--- config.mk ---
export PLATFORM = ihp-sg13g2
export DESIGN_NAME = bcd_display_driver_flat
export DESIGN_NICKNAME = d
export VERILOG_FILES = /design/src/rtl/bcd_display_driver_if.sv /design/src/rtl/bcd_display_driver.sv /design/src/flat_wrapper.sv
export SDC_FILE = /design/constraint.sdc
export NUM_CORES = 1
export LEC_CHECK = 0
export ABC_AREA = 1
export BUFFER_PORTS_ARGS = -buffer_cell sg13g2_buf_4
export CAP_MARGIN = 25
export CORE_MARGIN = 22
export CORE_UTILIZATION = 60
export CTS_CLUSTER_SIZE = 8
export DETAILED_ROUTE_END_ITERATION = 6
export GPL_TIMING_DRIVEN = 1
export PLACE_DENSITY = 0.83
export SLEW_MARGIN = 20
export SYNTH_ARGS = -nofsm -noshare
export SYNTH_HDL_FRONTEND = slang
export SYNTH_SLANG_ARGS = --single-unit
--- constraint.sdc ---
create_clock -name CLOCK_50 -period 3.2 [get_ports CLOCK_50]
set_input_delay 0.8 -clock CLOCK_50 [delete_from_list [all_inputs] [get_ports CLOCK_50]]
set_output_delay 0.8 -clock CLOCK_50 [all_outputs]
set_load 0.02 [all_outputs]
--- src/rtl/bcd_display_driver_if.sv ---
// Bus between a controller and bcd_display_driver: the load request with its
// value/radix, and the status flags plus the active-low seven-segment field.
interface bcd_display_driver_if #(
  parameter int WIDTH  = 8,
  parameter int DIGITS = 3
);
  logic [WIDTH-1:0]    Value;
  logic                Load;
  logic                Mode;
  logic                Busy;
  logic                Done;
  logic                Overflow;
  logic [7*DIGITS-1:0] HEX;

  // Controller side: requests conversions and watches the display.
  modport master (
    output Value, Load, Mode,
    input  Busy, Done, Overflow, HEX
  );

  // Driver side.
  modport slave (
    input  Value, Load, Mode,
    output Busy, Done, Overflow, HEX
  );
endinterface

--- src/rtl/bcd_display_driver.sv ---
// Binary-to-seven-segment display driver. A load in IDLE latches a binary
// value and a radix. Decimal values go through a double-dabble converter, one
// shift-add-3 step per clock for WIDTH clocks; hex values skip straight to the
// display update. The display register only changes in the SHOW state, so the
// partially converted BCD never reaches the segments.
module bcd_display_driver #(
  parameter int WIDTH  = 8,
  parameter int DIGITS = 3
) (
  input  logic                  CLOCK_50,
  input  logic                  Reset,
  bcd_display_driver_if.slave   bus
);

  // ---------------------------------------------------------------------------
  // Elaboration-time constants
  // ---------------------------------------------------------------------------

  // Decimal digits needed for the largest input, 2^w - 1.
  function automatic int dec_digits(input int w);
    int v;
    int n;
    v = (1 << w) - 1;
    n = 1;
    for (int i = 0; i < 8; i++) begin
      if (v >= 10) begin
        v = v / 10;
        n = n + 1;
      end
    end
    return n;
  endfunction

  // 10^n, the smallest value that no longer fits in n decimal digits.
  function automatic int pow10(input int n);
    int p;
    p = 1;
    for (int i = 0; i < n; i++) begin
      p = p * 10;
    end
    return p;
  endfunction

  localparam int DEC_NIB = dec_digits(WIDTH);
  // The BCD register always covers the displayed digits, and grows by extra
  // nibbles when the input range needs more decimal digits than are shown,
  // so overflowing values never corrupt the low digits during conversion.
  localparam int NIB     = (DEC_NIB > DIGITS) ? DEC_NIB : DIGITS;
  localparam int BCD_W   = 4 * NIB;
  localparam int SR_W    = BCD_W + WIDTH;
  localparam int HEX_W   = 4 * DIGITS;
  localparam int CNT_W   = $clog2(WIDTH);

  localparam logic [31:0]      DEC_LIMIT = 32'(pow10(DIGITS));
  localparam logic [CNT_W-1:0] LAST_STEP = CNT_W'(WIDTH - 1);

  localparam logic [1:0] IDLE    = 2'd0;
  localparam logic [1:0] CONVERT = 2'd1;
  localparam logic [1:0] SHOW    = 2'd2;

  localparam logic [6:0] SEG_BLANK = 7'b1111111;
  localparam logic [6:0] SEG_DASH  = 7'b1111110;

  // Active-low glyphs, bit 6 = segment a down to bit 0 = segment g.
  function automatic logic [6:0] glyph(input logic [3:0] d);
    logic [6:0] seg;
    case (d)
      4'h0:    seg = 7'b0000001;
      4'h1:    seg = 7'b1001111;
      4'h2:    seg = 7'b0010010;
      4'h3:    seg = 7'b0000110;
      4'h4:    seg = 7'b1001100;
      4'h5:    seg = 7'b0100100;
      4'h6:    seg = 7'b0100000;
      4'h7:    seg = 7'b0001111;
      4'h8:    seg = 7'b0000000;
      4'h9:    seg = 7'b0000100;
      4'hA:    seg = 7'b0001000;
      4'hB:    seg = 7'b1100000;
      4'hC:    seg = 7'b0110001;
      4'hD:    seg = 7'b1000010;
      4'hE:    seg = 7'b0110000;
      default: seg = 7'b0111000;
    endcase
    return seg;
  endfunction

  // ---------------------------------------------------------------------------
  // State
  // ---------------------------------------------------------------------------

  logic [1:0]          state_q;
  logic [WIDTH-1:0]    value_q;
  logic                mode_q;
  logic [SR_W-1:0]     sr_q;     // {bcd nibbles, binary remainder}
  logic [CNT_W-1:0]    step_q;
  logic [7*DIGITS-1:0] hex_q;
  logic                ovf_q;

  logic [SR_W-1:0]     sr_step;
  logic [HEX_W-1:0]    value_hex;
  logic                hex_ovf;
  logic                dec_ovf;
  logic                ovf_new;
  logic [7*DIGITS-1:0] hex_new;
  logic [3:0]          digit [DIGITS];

  // ---------------------------------------------------------------------------
  // Double-dabble step
  // ---------------------------------------------------------------------------

  // One conversion step: add 3 to every BCD nibble >= 5, then shift left.
  // NOTE: every variable assigned in an always_comb gets a value on every path
  // (here by copying sr_q first); a path that skips an assignment infers a latch.
  always_comb begin
    logic [SR_W-1:0] adj;
    adj = sr_q;
    for (int k = 0; k < NIB; k++) begin
      if (adj[WIDTH + 4*k +: 4] >= 4'd5) begin
        adj[WIDTH + 4*k +: 4] = adj[WIDTH + 4*k +: 4] + 4'd3;
      end
    end
    sr_step = {adj[SR_W-2:0], 1'b0};
  end

  // ---------------------------------------------------------------------------
  // Hex view of the latched value and its overflow test
  // ---------------------------------------------------------------------------

  generate
    if (WIDTH > HEX_W) begin : g_hex_wide
      assign value_hex = value_q[HEX_W-1:0];
      assign hex_ovf   = |value_q[WIDTH-1:HEX_W];
    end else if (WIDTH == HEX_W) begin : g_hex_exact
      assign value_hex = value_q;
      assign hex_ovf   = 1'b0;
    end else begin : g_hex_narrow
      assign value_hex = {{(HEX_W - WIDTH){1'b0}}, value_q};
      assign hex_ovf   = 1'b0;
    end
  endgenerate

  assign dec_ovf = ({{(32 - WIDTH){1'b0}}, value_q} >= DEC_LIMIT);
  assign ovf_new = mode_q ? hex_ovf : dec_ovf;

  // ---------------------------------------------------------------------------
  // Segment image for the finished conversion
  // ---------------------------------------------------------------------------

  // Pick the digit nibbles, then apply overflow dashes and leading-zero
  // blanking working down from the most significant digit.
  always_comb begin
    logic upper_zero;
    logic [6:0] seg;
    hex_new    = '0;
    upper_zero = 1'b1;
    seg        = SEG_BLANK;
    for (int k = 0; k < DIGITS; k++) begin
      digit[k] = mode_q ? value_hex[4*k +: 4] : sr_q[WIDTH + 4*k +: 4];
    end
    for (int k = DIGITS - 1; k >= 0; k--) begin
      upper_zero = upper_zero && (digit[k] == 4'd0);
      if (ovf_new) begin
        seg = SEG_DASH;
      end else if ((k != 0) && upper_zero) begin
        seg = SEG_BLANK;
      end else begin
        seg = glyph(digit[k]);
      end
      hex_new[7*k +: 7] = seg;
    end
  end

  // ---------------------------------------------------------------------------
  // Control FSM and registers
  // ---------------------------------------------------------------------------

  // Load acceptance, conversion stepping and display capture.
  // NOTE: sequential state uses non-blocking assignments only, so every
  // register sees the pre-edge value of every other register.
  always_ff @(posedge CLOCK_50) begin
    if (Reset) begin
      state_q <= IDLE;
      value_q <= '0;
      mode_q  <= 1'b0;
      sr_q    <= '0;
      step_q  <= '0;
      hex_q   <= {DIGITS{SEG_BLANK}};
      ovf_q   <= 1'b0;
    end else begin
      case (state_q)
        IDLE: begin
          if (bus.Load) begin
            value_q <= bus.Value;
            mode_q  <= bus.Mode;
            sr_q    <= {{BCD_W{1'b0}}, bus.Value};
            step_q  <= '0;
            state_q <= bus.Mode ? SHOW : CONVERT;
          end
        end
        CONVERT: begin
          sr_q   <= sr_step;
          step_q <= step_q + CNT_W'(1);
          if (step_q == LAST_STEP) begin
            state_q <= SHOW;
          end
        end
        SHOW: begin
          hex_q   <= hex_new;
          ovf_q   <= ovf_new;
          state_q <= IDLE;
        end
        default: begin
          state_q <= IDLE;
        end
      endcase
    end
  end

  // ---------------------------------------------------------------------------
  // Outputs
  // ---------------------------------------------------------------------------

  // During SHOW the fresh image is passed through so it appears together with
  // Done; afterwards the captured copy holds it until the next SHOW.
  assign bus.Busy     = (state_q != IDLE);
  assign bus.Done     = (state_q == SHOW);
  assign bus.HEX      = (state_q == SHOW) ? hex_new : hex_q;
  assign bus.Overflow = (state_q == SHOW) ? ovf_new : ovf_q;

endmodule
--- src/flat_wrapper.sv ---
// flat-port wrapper written by rule: the top's interface ports become plain ports
module bcd_display_driver_flat 
#(
  parameter int WIDTH  = 8,
  parameter int DIGITS = 3
)
  (CLOCK_50, Reset, bus_Value, bus_Load, bus_Mode, bus_Busy, bus_Done, bus_Overflow, bus_HEX);
  bcd_display_driver_if #(.WIDTH(WIDTH), .DIGITS(DIGITS)) bus_i ();
  input  logic CLOCK_50;
  input  logic Reset;
  input wire logic [$bits(bus_i.Value)-1:0] bus_Value;
  input wire logic [$bits(bus_i.Load)-1:0] bus_Load;
  input wire logic [$bits(bus_i.Mode)-1:0] bus_Mode;
  output wire logic [$bits(bus_i.Busy)-1:0] bus_Busy;
  output wire logic [$bits(bus_i.Done)-1:0] bus_Done;
  output wire logic [$bits(bus_i.Overflow)-1:0] bus_Overflow;
  output wire logic [$bits(bus_i.HEX)-1:0] bus_HEX;
  assign bus_i.Value = bus_Value;
  assign bus_i.Load = bus_Load;
  assign bus_i.Mode = bus_Mode;
  assign bus_Busy = bus_i.Busy;
  assign bus_Done = bus_i.Done;
  assign bus_Overflow = bus_i.Overflow;
  assign bus_HEX = bus_i.HEX;
  bcd_display_driver #(.WIDTH(WIDTH), .DIGITS(DIGITS)) u_core (.CLOCK_50(CLOCK_50), .Reset(Reset), .bus(bus_i));
endmodule
==> results of run 1 <==
==> through the flow <==
stage	setup slack (ns)	util, %	cell area [sq um]	cells	total power, mW
3_5_place_dp	0.942	70.7	7030	562	1.17
5_1_grt	0.509	72.0	7170	571	1.46
3_3_place_gp	1.05	70.7	7030	562	1.16
4_1_cts	0.664	72.0	7170	571	1.41
2_1_floorplan	1.43	-	6590	520	1.11
6_report	0.647	72.0	7170	571	1.40
==> cells in the mapped netlist (4+ instances only) <==
cell / number
nor2_1: 29
nor2b_1: 10
a21oi_1: 52
nand2b_1: 20
nor2_2: 9
dfrbpq_1: 56
o21ai_1: 43
nor3_1: 4
buf_1: 10
nand2_1: 111
inv_1: 56
nand3_1: 23
nand2_2: 14
==> cell type report <==
class	count	area, sq um	share of cell area (%)
clock buffer	9	131	1.82
tie	56	406	5.67
timing repair buffer	59	682	9.52
inverter	60	345	4.81
multi-input combinational	331	2860	39.9
sequential	56	2740	38.3
==> where the power goes <==
part           switching, mW  internal, mW  total (mW)
logic                  0.120        0.0688       0.189
clock network          0.146         0.104       0.250
registers             0.0127         0.952       0.965
==> final timing paths <==
check	startpoint	endpoint	slack, ns	cells past startpoint
setup / recovery	u_core.mode_q	bus_HEX[4]	0.65	10
hold / removal	u_core.ovf_q	u_core.ovf_q	0.29	2
setup reg to reg	u_core.mode_q	u_core.hex_q[4]	1.67	9
hold reg to reg	u_core.ovf_q	u_core.ovf_q	0.29	2
==> metal layers <==
layer,global-route usage (%),vias to the layer above,share of wire (%)
Metal1,-,1681,-
Metal2,18.0,1326,55
Metal3,10.8,67,43
Metal4,0,2,2.5
Metal5,0,-,0.26
==> tightest hold or removal path, delay by kind of cell (launching register included) <==
kind                   cells  cell delay, ns
DFF                        1            0.18
buffers and inverters      1            0.04
and+or+nand+nor            1            0.04
==> cell families (layout without fill, tap and decap cells) <==
group           count (synthesis)  in the layout  share of synthesized area [%]
simple gates                  228            228                           30.5
compound gates                101            101                           15.2
buf+inv                        77            128                           9.35
flops                          56             56                           44.3
xor+xnor                        2              2                          0.469
other cells                     1             56                          0.117
==> flip-flops by register name, summed over array words and instances, names as in the netlist <==
name            flops
u_core.sr_q        20
u_core.value_q      8
u_core.hex_q       21
u_core.ovf_q        1
u_core.step_q       3
u_core.mode_q       1
u_core.state_q      2
==> metrics.txt, run 1 <==
most used cell, CP o21ai_1; CP required 2.40 ns; setup bufs post-CTS 0; remaining routing DRC violations 0; Tmin final 2.55 ns; synth top area cells dfrbpq_1 44%, nand2_1 13%, a21oi_1 7.6%; WP buf/inv 5; htree depth 3; setup violators final 0; share of layout cells above drive strength 1 13.5%; antenna-violating nets left 0; synthesized cell area 0.00619 sq mm; DR iter-0 viols 182; Via density 5.39; CTS buffer count 9; Clock Path Buffers 2; num rows 26; Metal2 WL 5.80 mm; die width 146 um; setup TNS 0 ns; Pins Over Slew Limit 0; CTS Hold Bufs 0; first-pass GRT wire length 17.4 mm; CTS clk-pin slew, worst paths 0.05 ns; Metal4 WL 262 um; CP startpoint kind flip-flop; pin count of the biggest net entering global routing 9; NumNets Final 585; total wire length 10.6 mm; most frequent cells in the layout 111 x nand2_1, 56 x inv_1, 56 x dfrbpq_1, 56 x tiehi, 52 x a21oi_1; Unique masters post-synth 30; biggest area consumer among synthesized cells dfrbpq_1; pins over their fanout limit 0; peak supply drop 0.00309 V; # clock sinks 56; All-Layer GR Usage 6.98%; Diodes inserted 0; core area 0.00995 sq mm; CP max stage delay 0.35 ns; Syn Inst Count 465; Final Skew 0.00570 ns; kind of cell adding the most delay to the critical path buffers and inverters; Initial Utilization 62.2%; area share of the largest cell type after synthesis 44.3%; Power per Cell Area 196 mW/mm^2; I/O Pins 36; WS Path Type flip-flop to output pin; # Max-Cap Violations 0; Worst EP arrival 1.75 ns; final hold violations 0; DIE HEIGHT 146 um; slowest CP cell o21ai_1; Clock Latency Late Sink 0.24 ns; port bufs 35; syn avg cell area 13.3 sq um; CP Cell Sequence buf_1 -> buf_1 -> o21ai_1 -> inv_1 -> nor2_2 -> a21oi_2 -> o21ai_1 -> o21ai_1 -> inv_1 -> buf_4; Resized cells post-CTS 0; Tcrit/Tclk final 79.8%; outcome finished, final reports clean; Filler cells 527; CTS tree done; Max Freq 0.392 GHz; Area Overhead vs Synth 15.8%; Post-synth top flop dfrbpq_1; gpl congestion 0.497; Synth warnings 1; post-DR wirelength/cell 18.6 um; First-pass DRT Iterations 4; via count 3076; global route overflow 0; Metal3 WL 4.54 mm; hold crit path type flip-flop to flip-flop; vias in the first global route 3054; synthesis-stage register bit count 56; initial antenna violation count 0; most common cell after layout, fill and taps aside nand2_1; Least-Margin Pin Slew 0.369 ns; worst-path fanout max 8; crit end category output pin; tap cell count 0; RSZ-0062 raised after global routing no; root buffer cell buf_4; Slew HR 85.3%; Leakage 203 nW; full die area 0.0212 sq mm; dpl hpwl 8.57 mm; hold slack 0.290 ns; register area share after synthesis 44.3%
No activity file was read; power rests on OpenSTA's default activity.
==> inputs of run 2 (changes only) <==
CORE_UTILIZATION = 54   (was 60)
PLACE_DENSITY = 0.78   (was 0.83)
clock period = 2.2 ns   (was 3.2 ns; I/O delays follow)
==> metrics.txt, run 2 (synthesized netlist as in run 1, its figures left out) <==
Power per Cell Area 283 mW/mm^2 (+44%); CTS buffer count 9 (unchanged); core area 0.0113 sq mm (+13%); Tmin final 2.04 ns; All-Layer GR Usage 6.75% (-0.23 points); setup TNS 0 ns (unchanged); NumNets Final 592 (+1.2%); Final Skew 0.00577 ns (+0.0000703 ns); post-DR wirelength/cell 18.6 um (-0.29%); initial antenna violation count 0 (unchanged); Max Freq 0.489 GHz; CTS Hold Bufs 0 (unchanged); Pins Over Slew Limit 0 (unchanged); kind of cell adding the most delay to the critical path simple AND/OR/NAND/NOR gates; slowest CP cell dfrbpq_1; share of layout cells above drive strength 1 13.5% (about the same); gpl congestion 0.491 (-1.2%); dpl hpwl 8.51 mm (-0.71%); tap cell count 0 (unchanged); die width 151 um (+3.8%); Clock Latency Late Sink 0.24 ns (about the same); vias in the first global route 3112 (+1.9%); remaining routing DRC violations 0 (unchanged); pins over their fanout limit 0 (unchanged); Regs by FF count u_core.hex_q x21, u_core.sr_q x20, u_core.value_q x8; setup violators final 0 (unchanged); PnR worst setup slack 0.157 ns (-0.490 ns); CP max stage delay 0.29 ns (-0.06 ns); Multi-input gate area 0.00286 sq mm (unchanged); global route overflow 0 (unchanged); CP required 1.65 ns (-0.75 ns); CP Cell Sequence buf_1 -> o21ai_1 -> nor2_1 -> nand3_1 -> nor2b_1 -> nand2_1 -> nand2_2 -> inv_1 -> buf_4; register area 0.00274 sq mm (unchanged); Cell Area, Placed 0.00706 sq mm (+0.31%); pin count of the biggest net entering global routing 9 (unchanged); total wire length 10.7 mm (+0.93%); CTS tree done; CP startpoint kind flip-flop; num rows 28 (+7.7%); htree depth 3 (unchanged); Filler cells 638 (+21%); first-pass GRT wire length 17.7 mm (+1.8%); hold crit path type flip-flop to flip-flop; Diodes inserted 0 (unchanged); Via density 5.49 (+1.9%); First-pass DRT Iterations 4 (unchanged); root buffer cell buf_4; antenna-violating nets left 0 (unchanged); DIE HEIGHT 151 um (+3.8%); DR iter-0 viols 190 (+4.4%); I/O Pins 36 (unchanged); Slew HR 88.6% (+3.3 points); Leakage 277 nW (+37%); final hold violations 0 (unchanged); max FFs per register 21 (unchanged); outcome finished, final reports clean; peak supply drop 0.00294 V (-4.7%); Least-Margin Pin Slew 0.285 ns (-0.0833 ns); WS Path Type flip-flop to output pin; full die area 0.0228 sq mm (+7.7%); Total Power 2.04 mW (+46%); CTS clk-pin slew, worst paths 0.05 ns (about the same); Initial Utilization 54.9% (-7.3 points); Area Overhead vs Synth 16.7%; worst-path fanout max 7 (-1); via count 3173 (+3.2%); Clock Path Buffers 2 (unchanged); dpl ws 0.354 ns (-0.588 ns); most frequent cells in the layout 111 x nand2_1, 56 x inv_1, 56 x dfrbpq_1, 56 x tiehi, 52 x a21oi_1; WP buf/inv 3 (-2); Tcrit/Tclk final 92.9%; largest reg by FF count u_core.hex_q; most common cell after layout, fill and taps aside nand2_1; # Max-Cap Violations 0 (unchanged); crit end category output pin; # clock sinks 56 (unchanged); port bufs 35 (unchanged); Worst EP arrival 1.49 ns (-0.26 ns); Final Cell Area 0.00722 sq mm (+0.73%)
-- run 2: cell count changes in the layout (fill, tap and decap cells not counted) --
cell	change
buf_2	+1
buf_1	+6
-- run 2: metrics by stage --
stage	hold WS [ns]	cells	utilization, %
after detailed placement	0.278	565	62.6
after CTS	0.294	574	63.7
after global routing	0.315	578	64.0
final	0.291	578	64.0
after global placement	0.270	565	62.6
after floorplan	0.259	520	-
-- run 2: worst reg2reg max path: cells and delay by family, from the launching register on --
kind	cells	stage delay, ns
AND/OR/NAND/NOR	2	0.26
AO/OA/AOI/OAI	2	0.17
buffers and inverters	3	0.51
flip-flops	1	0.24
-- run 2: area by class of cell --
class | instances | share of cell area [%]
clock buffer | 9 | 1.81
inverter | 60 | 4.78
multi-input combinational | 331 | 39.6
sequential | 56 | 38.0
tie | 56 | 5.63
timing repair buffer | 66 | 10.2
-- run 2: final timing paths --
path	startpoint	cells after the start	slack, ns	endpoint
setup / recovery	u_core.mode_q	9	0.16	bus_HEX[6]
hold reg to reg	u_core.ovf_q	2	0.29	u_core.ovf_q
setup reg to reg	u_core.state_q[0]	7	0.90	u_core.sr_q[1]
hold / removal	u_core.ovf_q	2	0.29	u_core.ovf_q
-- run 2: where the power goes --
part | switching (mW) | internal [mW] | total, mW
combinational | 0.173 | 0.103 | 0.276
clock | 0.212 | 0.151 | 0.364
sequential | 0.0183 | 1.39 | 1.40
total | 0.404 | 1.64 | 2.04
-- run 2: per-layer routing --
| layer | up-vias | GRT usage, % | routed length, um |
|---|---|---|---|
| Metal3 | 56 | 9.43 | 4370 |
| Metal4 | 0 | 0 | 396 |
| Metal2 | 1421 | 18.8 | 5960 |
| Metal1 | 1696 | - | - |
| Metal5 | - | 0 | 0 |
-- run 2: what timing repair did --
item,CTS,global route
setup buffers,0,4
hold endpoints to repair,0,0
gates resized for setup,0,0
setup endpoints to repair,0,6
